$ cat src/rtl/calc_operand_sequencer.sv
// Byte-mapped operand/opcode front end and result capture for the calculator core.
// Optional CALC_SEQ_AUTOSTART_EN: a write to 0x07 (B MSB) in IDLE also starts an operation.
module calc_operand_sequencer #(
   parameter int CALC_LATENCY = 1
) (
   input  logic        clk,
   input  logic        rst,
   input  logic        wr_en,
   input  logic [4:0]  wr_addr,
   input  logic [7:0]  wr_data,
   input  logic [4:0]  rd_addr,
   output logic [7:0]  rd_data,
   output logic [31:0] calc_a,
   output logic [31:0] calc_b,
   output logic [1:0]  calc_op,
   input  logic [63:0] calc_result,
   output logic        busy,
   output logic        done
);

   localparam logic [3:0] LAT = 4'(CALC_LATENCY);

   typedef enum logic {IDLE, WAIT} state_t;

   state_t      state, state_nx;
   logic [31:0] a_q, b_q, b_nx;
   logic [1:0]  op_q, op_nx;
   logic [63:0] res_q;
   logic [3:0]  cnt_q;
   logic        valid_q, div0_q, ovr_q, done_q;
   logic        wr_ctrl, start_req, accept, finish;
   logic [7:0]  rd_nx;

   always_comb begin
      wr_ctrl = wr_en && (wr_addr == 5'h08);
`ifdef CALC_SEQ_AUTOSTART_EN
      start_req = (wr_ctrl && wr_data[7]) || (wr_en && (wr_addr == 5'h07));
`else
      start_req = wr_ctrl && wr_data[7];
`endif
      accept = start_req && (state == IDLE);
      finish = (state == WAIT) && (cnt_q == LAT);
      op_nx  = wr_ctrl ? wr_data[1:0] : op_q;
      // div0 must see the byte landing on the start edge
      b_nx   = b_q;
      if (wr_en && (wr_addr[4:2] == 3'b001))
         b_nx[{wr_addr[1:0], 3'b000} +: 8] = wr_data;
   end

   always_comb begin
      state_nx = state;
      unique case (state)
         IDLE: if (accept) state_nx = WAIT;
         WAIT: if (finish) state_nx = IDLE;
         default: state_nx = IDLE;
      endcase
   end

   always_ff @(posedge clk or posedge rst) begin
      if (rst) state <= IDLE;
      else     state <= state_nx;
   end

   always_ff @(posedge clk or posedge rst) begin
      if (rst) begin
         a_q     <= '0;
         b_q     <= '0;
         op_q    <= '0;
         res_q   <= '0;
         cnt_q   <= '0;
         valid_q <= 1'b0;
         div0_q  <= 1'b0;
         ovr_q   <= 1'b0;
         done_q  <= 1'b0;
         rd_data <= '0;
      end else begin
         done_q  <= finish;
         rd_data <= rd_nx;
         if (wr_en && (state == IDLE)) begin
            if (wr_addr[4:2] == 3'b000)
               a_q[{wr_addr[1:0], 3'b000} +: 8] <= wr_data;
            b_q  <= b_nx;
            op_q <= op_nx;
         end
         if (state == WAIT) cnt_q <= cnt_q + 4'd1;
         if (accept) begin
            cnt_q   <= '0;
            ovr_q   <= 1'b0;
            valid_q <= 1'b0;
            div0_q  <= (op_nx == 2'd3) && (b_nx == '0);
         end else if (start_req) begin
            ovr_q <= 1'b1;
         end
         if (finish) begin
            res_q   <= calc_result;
            valid_q <= 1'b1;
         end
      end
   end

   always_comb begin
      rd_nx = 8'h00;
      unique case (1'b1)
         (rd_addr[4:2] == 3'b000): rd_nx = a_q[{rd_addr[1:0], 3'b000} +: 8];
         (rd_addr[4:2] == 3'b001): rd_nx = b_q[{rd_addr[1:0], 3'b000} +: 8];
         (rd_addr == 5'h08):       rd_nx = {6'b0, op_q};
         (rd_addr == 5'h09):       rd_nx = {4'b0, ovr_q, div0_q, valid_q, busy};
         (rd_addr[4:3] == 2'b10):  rd_nx = res_q[{rd_addr[2:0], 3'b000} +: 8];
         default:                  rd_nx = 8'h00;
      endcase
   end

   assign busy    = (state == WAIT);
   assign done    = done_q;
   assign calc_a  = a_q;
   assign calc_b  = b_q;
   assign calc_op = op_q;

endmodule

$ cat config.mk
export PLATFORM = asap7
export DESIGN_NAME = calc_operand_sequencer
export DESIGN_NICKNAME = d
export VERILOG_FILES = /design/src/rtl/calc_operand_sequencer.sv
export SDC_FILE = /design/constraint.sdc
export NUM_CORES = 1
export LEC_CHECK = 0
export ABC_AREA = 1
export BUFFER_PORTS_ARGS = -buffer_cell BUFx2_ASAP7_75t_R
export CAP_MARGIN = 40
export CORE_MARGIN = 1
export CORE_UTILIZATION = 45
export CORNER = TC
export DETAILED_ROUTE_END_ITERATION = 6
export PLACE_DENSITY_LB_ADDON = 0.3
export SKIP_CTS_REPAIR_TIMING = 1
export SYNTH_ARGS = -nofsm -noshare
export SYNTH_HDL_FRONTEND = slang
export SYNTH_SLANG_ARGS = --single-unit
export TNS_END_PERCENT = 20
$ cat constraint.sdc
# times in ps, capacitances in fF
create_clock -name clk -period 410 [get_ports clk]
set_input_delay 41 -clock clk [delete_from_list [all_inputs] [get_ports clk]]
set_output_delay 41 -clock clk [all_outputs]
set_load 2 [all_outputs]
==> summary.txt, run 1 <==
Outcome
  • Status: completed

Power
  • Sequential share of power: 0.402
  • Gate power share: 0.399
  • Internal power: 1270 uW
  • Net load switching power: between 700 and 800 uW
  • Max rail drop VDD: 0.00453 V
  • Pwr/cell area: around 13000 nW/um2
  • Clock power frac: 0.199
  • Static Leak: about 0.11 uW
  • Switch share: 0.374

Worst setup path
  • Crit path capture type: register
  • Critical-path maximum fanout: around 100
  • Crit path kind: reg2reg
  • WP data arrival: approximately 430 ps
  • WP data required: 488 ps
  • FF-to-FF path depth: 6
  • Reg2reg setup slack: about 61 ps
  • Worst flop-to-flop path endpoint: res_q[46]$_DFFE_PP0P_
  • Crit path launch type: register
  • Reg-to-reg startpoint: busy$_DFF_PP0_

Logic synthesis
  • Top FF cell, synth: DFFASRHQNx1
  • Top-count cell post-synth: AO21x1
  • Mapped Cells: ~950
  • Async SR Flop Fraction: 1.00
  • Unique masters post-synth: 28
  • Syn Area/Cell: between 0.1 and 0.15 um2
  • Seq/Total Area, Yosys: 0.436
  • Flops & latches, synth: approximately 150
  • Syn. warnings: 1
  • Most frequent cells after synthesis: AO21x1, DFFASRHQNx1, NOR2x1
  • Area leader, netlist: DFFASRHQNx1
  • Yosys top cell area share: 0.436
  • Top post-synthesis cells by area: DFFASRHQNx1, AO21x1, NOR2x1
  • Cell area after synthesis: between 100 and 150 um2

Clock network
  • CTS buffer count: 17
  • Longest Clk Path Bufs: 2
  • Cell chosen for the clock root: BUFx4
  • CTS Sinks: ~150
  • CTS tree: built
  • H-tree depth: 4
  • Clock transition at the registers of the reported paths: around 19 ps
  • Clock Latency Late Sink: roughly 87 ps

STA
  • Final Hold Fails: 0
  • Worst Slack Setup Final: 60.9 ps
  • Max Clk Rate: about 2900 MHz
  • Setup Skew: around 6.6 ps
  • Final setup TNS: 0 ps
  • Final Max Tran Viols: 0
  • Slew @ Worst Pin: between 150 and 200 ps
  • Final setup viols: 0
  • Fin crit share: 0.851
  • RSZ-0062 raised after global routing: no
  • Slew Limit Headroom: 0.407
  • Fin crit period: 349 ps

Layout
  • Final Non-Filler Cells: around 1500
  • Layout cell share with drive strength beyond 1: 0.321
  • Diode count: 0
  • Layout fillers: 1527
  • Fin nets: approximately 1500
  • Area grow syn2layout: 27.1%

Place
  • Port Buffer Count: 160
  • Worst slack, placed: about 91 ps
  • DPL Wire Length: roughly 2300 um
  • RePlAce Congestion: slightly below 0.6
  • Placed cell count: between 1000 and 1500

Min path
  • Hold depth: 4
  • Min-delay worst type: in2reg
  • Worst min-delay path endpoint: res_q[5]$_DFFE_PP0P_
  • Hold Startpoint: calc_result[5]

Route
  • # DRC: 0
  • WL/cell: around 2.1 um
  • Post-DRT Antenna Nets: 0
  • Vias per cell: ~6.7
  • Vias: 10100
  • Drt first-iter violations: between 200 and 250
  • DRT Pass-1 Iters: 4
  • Routed wire length: ~3200 um

Die
  • Core area: between 200 and 300 um2
  • Num rows: slightly above 60
  • Die height: 18.8 um
  • Starting density of the core: 0.454
  • Die width: ~19 um
  • Die ar.: between 300 and 400 um2
  • Top Ports: 161

GRT
  • Vias in the first global route: 8617
  • GRT overflow: 0
  • Largest net degree at the start of global routing: 100
  • Wire length of the first global-routing pass: approximately 4700 um
  • Tot GR Track Use: 0.106

Run
  • Max-cap violations: 0
[cells by family after synthesis]
| kind of cell | after synthesis | synth area share |
|---|---|---|
| AO/OA/AOI/OAI | 339 | 0.269 |
| buffers and inverters | 178 | 0.0831 |
| other | 1 | 0.000343 |
| flip-flops | 147 | 0.436 |
| AND/OR/NAND/NOR | 287 | 0.211 |
[through the flow]
step,total power (uW),cell area [um2],hold slack [ps],utilization
CTS,2010,152,-29.3,0.541
global placement,1610,146,59.5,0.519
global route,2100,162,2.18,0.577
floorplan,1450,134,48.9,-
finish,2030,162,6.84,0.577
detailed placement,1610,146,60.2,0.519
[per-layer routing]
metal	routed length (um)	vias up	track usage
M7	0	-	0
M4	353	118	0.0338
M5	124	0	0.0353
M2	1240	5437	0.258
M1	-	3810	-
M6	0	0	0
M3	1470	706	0.194
[critical path, stage by stage, from the launching register on]
cell         delay [ps]
DFFASRHQNx1         103
INVx3                22
AND3x1               31
AND3x1               32
BUFx10               42
NOR2x1               28
AO21x1               27
[state kept, by name, summed over array words and instances, names as in the netlist]
signal / cells
res_q: 64
calc_a: 32
calc_b: 32
rd_data: 8
cnt_q: 4
calc_op: 2
busy: 1
div0_q: 1
done: 1
ovr_q: 1
valid_q: 1
[layout by cell type, fill, tap and decap left out]
cell          count
OA211x2          10
BUFx4             1
TIEHIx1         147
NOR3x1            2
DFFASRHQNx1     147
AND2x4            5
AO21x1          165
CKINVDCx5p33      3
INVx2             3
AO22x1            4
AND3x1            8
BUFx6f            1
OAI21x1          43
NOR2x2            3
NAND2x1          96
NAND3x1          10
BUFx2           301
NAND2x2           8
INVx5             1
NOR2x1          122
BUFx3            14
AO32x1            7
CKINVDCx6p67      2
INVx3             4
AND2x2            9
BUFx8             1
INVx1           110
BUFx10           19
AND4x1            2
OA21x2           53
INVx4             4
OR3x1            22
AOI21x1          45
AOI22x1          12
INVx6             3
[power by group through the flow]
stage	Combinational (uW)	Clock (uW)	Sequential, uW
finish	811	404	818
floorplan	654	0	800
global placement	780	0	827
CTS	788	408	818
detailed placement	785	0	825
global route	852	421	829
[layout make-up]
cell class | instances | area [um2] | share of cell area
repair buffers | 318 | 23.7 | 0.146
multi-input cells | 626 | 61.3 | 0.378
tie cells | 147 | 6.43 | 0.0396
well taps | 124 | 3.62 | 0.0223
flip-flops and latches | 147 | 55.7 | 0.343
clock buffers | 19 | 3.75 | 0.0231
inverters | 117 | 5.29 | 0.0326
clock inverters | 13 | 2.45 | 0.0151
[how the worst max path moves through the flow]
| stage | start | to | slack, ps | depth (start not counted) |
|---|---|---|---|---|
| after floorplan | busy$_DFF_PP0_ | res_q[0]$_DFFE_PP0P_ | 156 | 8 |
| after global placement | wr_en | div0_q$_DFFE_PP0P_ | 94 | 10 |
| after detailed placement | wr_en | div0_q$_DFFE_PP0P_ | 91 | 10 |
| after CTS | busy$_DFF_PP0_ | res_q[59]$_DFFE_PP0P_ | 94 | 6 |
| after global routing | busy$_DFF_PP0_ | res_q[50]$_DFFE_PP0P_ | 70 | 6 |
| final | busy$_DFF_PP0_ | res_q[46]$_DFFE_PP0P_ | 61 | 6 |
Power figures use the tool's default switching activity.
==> inputs of run 2 (changes only) <==
- HOLD_SLACK_MARGIN: not set -> 12.0
==> run 2 against run 1 <==
Net effect: wire length up 4.0%; combinational power up 15%; total power up 6.1%; hold slack better by 7.8 ps; sequential cell count unchanged; worst setup slack worse by 11 ps; critical path type unchanged; clock skew up 1.3 ps; register-to-register slack worse by 11 ps.
==> summary.txt, run 2 (synthesized netlist as in run 1, its figures left out) <==
Route
  • WL/cell: around 2.1 um
  • Post-DRT Antenna Nets: 0
  • M4 wire length: 364 um
  • Vias: roughly 11000
  • DRT Pass-1 Iters: 6
  • Drt first-iter violations: roughly 290
  • M2 wire length: around 1300 um
  • M3 WL: 1570 um
  • Routed wire length: between 3000 and 4000 um
  • # DRC: 0
  • Vias per cell: approximately 6.6

STA
  • Fin crit share: 0.879
  • RSZ-0062 raised after global routing: no
  • Max Clk Rate: approximately 2800 MHz
  • Setup Skew: between 7 and 8 ps
  • Final Hold Fails: 0
  • Slew @ Worst Pin: approximately 180 ps
  • Final setup TNS: 0 ps
  • Final Max Tran Viols: 0
  • Slew Limit Headroom: 0.432
  • Final setup viols: 0
  • Fin crit period: ~360 ps

Layout
  • Layout fillers: around 1500
  • Layout cell share with drive strength beyond 1: 0.355
  • Fin nets: between 1500 and 2000
  • Number of flip-flops in the largest register: 64
  • Fin area: 168 um2
  • Commonest cells after routing, fill and taps aside: BUFx2, AO21x1, DFFASRHQNx1, TIEHIx1, NOR2x1
  • Top reg by flops: res_q
  • Area grow syn2layout: 31.3%
  • Final Util: 0.596
  • Most common cell after layout, fill and taps aside: BUFx2
  • Final Non-Filler Cells: between 1500 and 2000
  • Diode count: 0

Run
  • Max-cap violations: 0

GRT
  • Largest net degree at the start of global routing: 100
  • Wire length of the first global-routing pass: 4710 um
  • Tot GR Track Use: 0.106
  • Vias in the first global route: roughly 8600
  • GRT overflow: 0

Worst setup path
  • Reg-to-reg startpoint: busy$_DFF_PP0_
  • WP data required: approximately 500 ps
  • WP data arrival: 439 ps
  • FF-to-FF path depth: 7
  • Crit path capture type: register
  • Crit path kind: reg2reg
  • Reg2reg setup slack: around 50 ps
  • Crit path launch type: register
  • Worst flop-to-flop path endpoint: res_q[41]$_DFFE_PP0P_
  • Critical-path maximum fanout: 99

Clock network
  • Longest Clk Path Bufs: 2
  • Clock transition at the registers of the reported paths: roughly 22 ps
  • Cell chosen for the clock root: BUFx4
  • CTS Sinks: between 100 and 150
  • Clock Latency Late Sink: about 90 ps
  • CTS buffer count: 17
  • CTS tree: built
  • H-tree depth: 4

Die
  • Die ar.: between 300 and 400 um2
  • Starting density of the core: 0.454
  • Core area: around 280 um2
  • Num rows: 62
  • Die height: about 19 um
  • Top Ports: roughly 160
  • Die width: between 15 and 20 um

Place
  • Port Buffer Count: 160
  • Placement Cell Area: around 150 um2
  • Placed cell count: around 1300
  • RePlAce Congestion: 0.577
  • DPL Wire Length: around 2300 um

Power
  • Max rail drop VDD: between 0.005 and 0.006 V
  • Static Leak: 0.115 uW
  • Pwr/cell area: roughly 13000 nW/um2

Min path
  • Min-delay worst type: in2async

Outcome
  • Status: completed
run 2: cell types whose count changed in the layout (fill, tap and decap cells not counted):
cell	before	now
BUFx2	301	375
run 2: metrics by stage:
step	power [uW]	hold WS [ps]	setup slack, ps
6_report	2160	14.6	49.8
5_1_grt	2230	7.90	42.5
4_1_cts	2010	-29.3	93.6
3_5_place_dp	1610	60.2	90.8
3_3_place_gp	1610	59.5	93.8
2_1_floorplan	1450	48.9	156
run 2: final cells by class:
| class | instances | area (um2) | area share |
|---|---|---|---|
| multi-input cells | 626 | 61.3 | 0.366 |
| tie cells | 147 | 6.43 | 0.0383 |
| inverters | 117 | 5.29 | 0.0316 |
| repair buffers | 392 | 29.1 | 0.174 |
| clock inverters | 13 | 2.45 | 0.0146 |
| clock buffers | 19 | 3.75 | 0.0223 |
| well taps | 124 | 3.62 | 0.0216 |
| flip-flops and latches | 147 | 55.7 | 0.332 |
run 2: worst max-delay path, cell delays in order (launching register included):
cell and delay, ps:
DFFASRHQNx1 104, INVx3 22, AND3x1 31, AND3x1 32
BUFx10 47, NOR2x1 28, AO21x1 28, BUFx2 20
run 2: worst max path at each step:
stage / startpoint / end / slack, ps / depth (start not counted)
2_1_floorplan: busy$_DFF_PP0_ / res_q[0]$_DFFE_PP0P_ / 156 / 8
3_3_place_gp: wr_en / div0_q$_DFFE_PP0P_ / 94 / 10
3_5_place_dp: wr_en / div0_q$_DFFE_PP0P_ / 91 / 10
4_1_cts: busy$_DFF_PP0_ / res_q[59]$_DFFE_PP0P_ / 94 / 6
5_1_grt: busy$_DFF_PP0_ / res_q[60]$_DFFE_PP0P_ / 43 / 7
6_report: busy$_DFF_PP0_ / res_q[41]$_DFFE_PP0P_ / 50 / 7
run 2: metal layers:
layer | up-vias | share of wire | GRT usage
M1 | 3958 | - | -
M2 | 5680 | 0.38 | 0.258
M3 | 766 | 0.47 | 0.194
M4 | 118 | 0.11 | 0.0338
M5 | 2 | 0.037 | 0.0353
M6 | 0 | 0.00090 | 0
M7 | - | 0 | 0
run 2: report_power, final:
group	internal, uW	leakage [uW]	switching [uW]
Combinational	486	0.0811	448
Sequential	667	0.0268	152
Clock	209	0.00733	195
==> inputs of run 3 (changes only) <==
- ABC_AREA: 1 -> not set
- CORE_MARGIN: 1 -> not set
- PLACE_DENSITY: not set -> 0.7
- PLACE_DENSITY_LB_ADDON: 0.3 -> not set
==> run 3 against run 2 <==
Net effect: sequential cell count stayed put; clock skew fell by 0.62 ps; die area is 6.5% lower; area after synthesis down 7.3%; synthesized cell count is 7.2% lower; final cell count down 7.8%; critical path type unchanged; worst setup slack improved by 12 ps; non-clock buffer count down 54; wire length shrank 8.0%; via count is 5.6% lower; final area is 8.1% lower.
==> summary.txt, run 3 <==
Outcome
  • Status: completed

Power
  • Total Power: 1880 uW
  • Max rail drop VDD: roughly 0.0044 V
  • Static Leak: 0.108 uW
  • Pwr/cell area: ~12000 nW/um2

Worst setup path
  • Kind of cell adding the most delay to the critical path: flip-flops
  • Critical-path maximum fanout: 80
  • Worst path bufs/invs: 2
  • Reg2reg setup slack: around 62 ps
  • Crit path depth: 5
  • WP data arrival: approximately 400 ps
  • Crit path launch type: register
  • Crit path kind: reg2reg
  • WP data required: approximately 470 ps
  • CP max-delay cell: DFFASRHQNx1
  • Worst flop-to-flop path endpoint: res_q[35]$_DFFE_PP0P_
  • Max incr delay on CP: around 100 ps
  • Ordered cell list for the critical path: INVx2, NAND2x1, BUFx6f, OR2x2, OA21x2
  • FF-to-FF path depth: 5
  • Reg-to-reg startpoint: busy$_DFF_PP0_
  • Crit path capture type: register

Logic synthesis
  • Async SR Flop Fraction: 1.00
  • Top post-synthesis cells by area: DFFASRHQNx1, NAND2x1, OA21x2
  • Area leader, netlist: DFFASRHQNx1
  • Simple-gate portion of the synthesized area: 0.222
  • Adder-Cell Fraction of Synth Area: 0
  • Xor and xnor fraction of the mapped netlist area: 0.00271
  • Most frequent cells after synthesis: DFFASRHQNx1, INVx1, NAND2x1
  • Seq/Total Area, Yosys: 0.471
  • Yosys top cell area share: 0.471
  • Syn Area/Cell: roughly 0.13 um2
  • Syn. warnings: 1
  • Post-synthesis compound-gate area fraction: 0.221
  • Unique masters post-synth: 30
  • Top FF cell, synth: DFFASRHQNx1
  • Mapped Cells: 883
  • Top-count cell post-synth: DFFASRHQNx1
  • Cell area after synthesis: 118 um2
  • Flops & latches, synth: roughly 150
  • Largest family of logic cells by synthesized area: simple AND/OR/NAND/NOR gates

Route
  • M4 wire length: ~400 um
  • WL/cell: between 2 and 2.5 um
  • Drt first-iter violations: roughly 240
  • # DRC: 0
  • Vias per cell: 6.80
  • M2 wire length: around 1100 um
  • Post-DRT Antenna Nets: 0
  • DRT Pass-1 Iters: 4
  • Vias: between 9000 and 10000
  • Routed wire length: approximately 3100 um
  • M3 WL: approximately 1500 um

GRT
  • GRT overflow: 0
  • Tot GR Track Use: 0.107
  • Wire length of the first global-routing pass: about 4400 um
  • Vias in the first global route: between 8000 and 9000
  • Largest net degree at the start of global routing: between 80 and 90

Layout
  • Top reg by flops: res_q
  • FF+latch area: around 56 um2
  • Fin nets: about 1400
  • Final Non-Filler Cells: approximately 1500
  • Most common cell after layout, fill and taps aside: BUFx2
  • Number of flip-flops in the largest register: 64
  • Area grow syn2layout: 30.1%
  • Diode count: 0
  • Layout fillers: between 1000 and 1500
  • Area of the multi-input gates: between 50 and 60 um2
  • Commonest cells after routing, fill and taps aside: BUFx2, DFFASRHQNx1, TIEHIx1
  • Layout cell share with drive strength beyond 1: 0.427
  • Final Util: 0.599

Clock network
  • CTS buffer count: 17
  • Longest Clk Path Bufs: 2
  • Cell chosen for the clock root: BUFx4
  • Clock transition at the registers of the reported paths: 17 ps
  • H-tree depth: 4
  • CTS Sinks: roughly 150
  • Clock Latency Late Sink: roughly 86 ps
  • CTS tree: built

STA
  • Final Hold Fails: 0
  • Final Max Tran Viols: 0
  • WHS: ~15 ps
  • Fin crit share: 0.849
  • Final setup viols: 0
  • Slew Limit Headroom: 0.467
  • Setup Skew: between 7 and 8 ps
  • Final setup TNS: 0 ps
  • RSZ-0062 raised after global routing: no
  • Max Clk Rate: 2870 MHz
  • Slew @ Worst Pin: about 170 ps
  • Fin crit period: ~350 ps

Die
  • Starting density of the core: 0.460
  • Die width: about 18 um
  • Core area: approximately 260 um2
  • Die height: ~18 um
  • Die ar.: between 300 and 400 um2
  • Top Ports: approximately 160
  • Num rows: approximately 60

Min path
  • Min-delay worst type: in2reg
  • Hold depth: 3
  • Hold Startpoint: wr_data[6]
  • Worst min-delay path endpoint: calc_a[6]$_DFFE_PP0P_

Place
  • RePlAce Congestion: 0.568
  • DPL Wire Length: approximately 2100 um
  • Port Buffer Count: 160
  • Placed cell count: roughly 1300

Run
  • Max-cap violations: 0
[run 3: cell types whose count changed after synthesis, moves of 12 or more]
cell,delta
AO21x1,-75
NOR2x1,-53
OA211x2,+49
AOI21x1,-43
OAI21x1,-35
OR2x2,+34
OA21x2,+28
BUFx2,+24
AND3x1,+20
BUFx3,-20
INVx1,+18
AND2x2,+12
AOI22x1,-12
[run 3: worst max-delay path by stage]
stage | from | endpoint | slack [ps]
after floorplan | busy$_DFF_PP0_ | calc_a[21]$_DFFE_PP0P_ | 132
after global placement | wr_addr[0] | div0_q$_DFFE_PP0P_ | 81
after detailed placement | wr_addr[0] | div0_q$_DFFE_PP0P_ | 79
after CTS | busy$_DFF_PP0_ | calc_a[16]$_DFFE_PP0P_ | 88
after global routing | busy$_DFF_PP0_ | res_q[4]$_DFFE_PP0P_ | 68
final | busy$_DFF_PP0_ | res_q[35]$_DFFE_PP0P_ | 62
[run 3: logic make-up (layout without fill, tap and decap cells)]
| logic type | Yosys count | in the layout |
|---|---|---|
| AO/OA/AOI/OAI | 252 | 252 |
| XOR/XNOR | 2 | 2 |
| buffers and inverters | 187 | 501 |
| flip-flops | 147 | 147 |
| other | 1 | 147 |
| AND/OR/NAND/NOR | 294 | 294 |
[run 3: layout make-up]
type	instances	share of cell area
clock inverters	12	0.00634
tie cells	147	0.0417
flip-flops and latches	147	0.362
inverters	131	0.0377
well taps	118	0.0223
multi-input cells	548	0.343
repair buffers	338	0.163
clock buffers	20	0.0248
[run 3: metrics by stage]
stage               area [um2]  setup slack, ps
CTS                        142             88.4
global route               154             67.9
global placement           137             81.5
floorplan                  125              132
finish                     154             61.7
detailed placement         137             79.4
[run 3: worst register-to-register path, stage by stage (launching register included)]
cell and delay (ps):
DFFASRHQNx1 97, INVx2 39, NAND2x1 34, BUFx6f 54, OR2x2 82, OA21x2 22
[run 3: per-layer routing]
layer / share of wire / track usage
M5: 0.031 / 0.0273
M2: 0.36 / 0.269
M6: 0 / 0
M3: 0.48 / 0.204
M7: 0 / 0
M4: 0.13 / 0.0295
[run 3: report_power, final]
part / internal (uW) / total, uW / switching, uW
combinational: 418 / 736 / 317
sequential: 633 / 767 / 133
clock: 204 / 380 / 176
total: 1260 / 1880 / 627
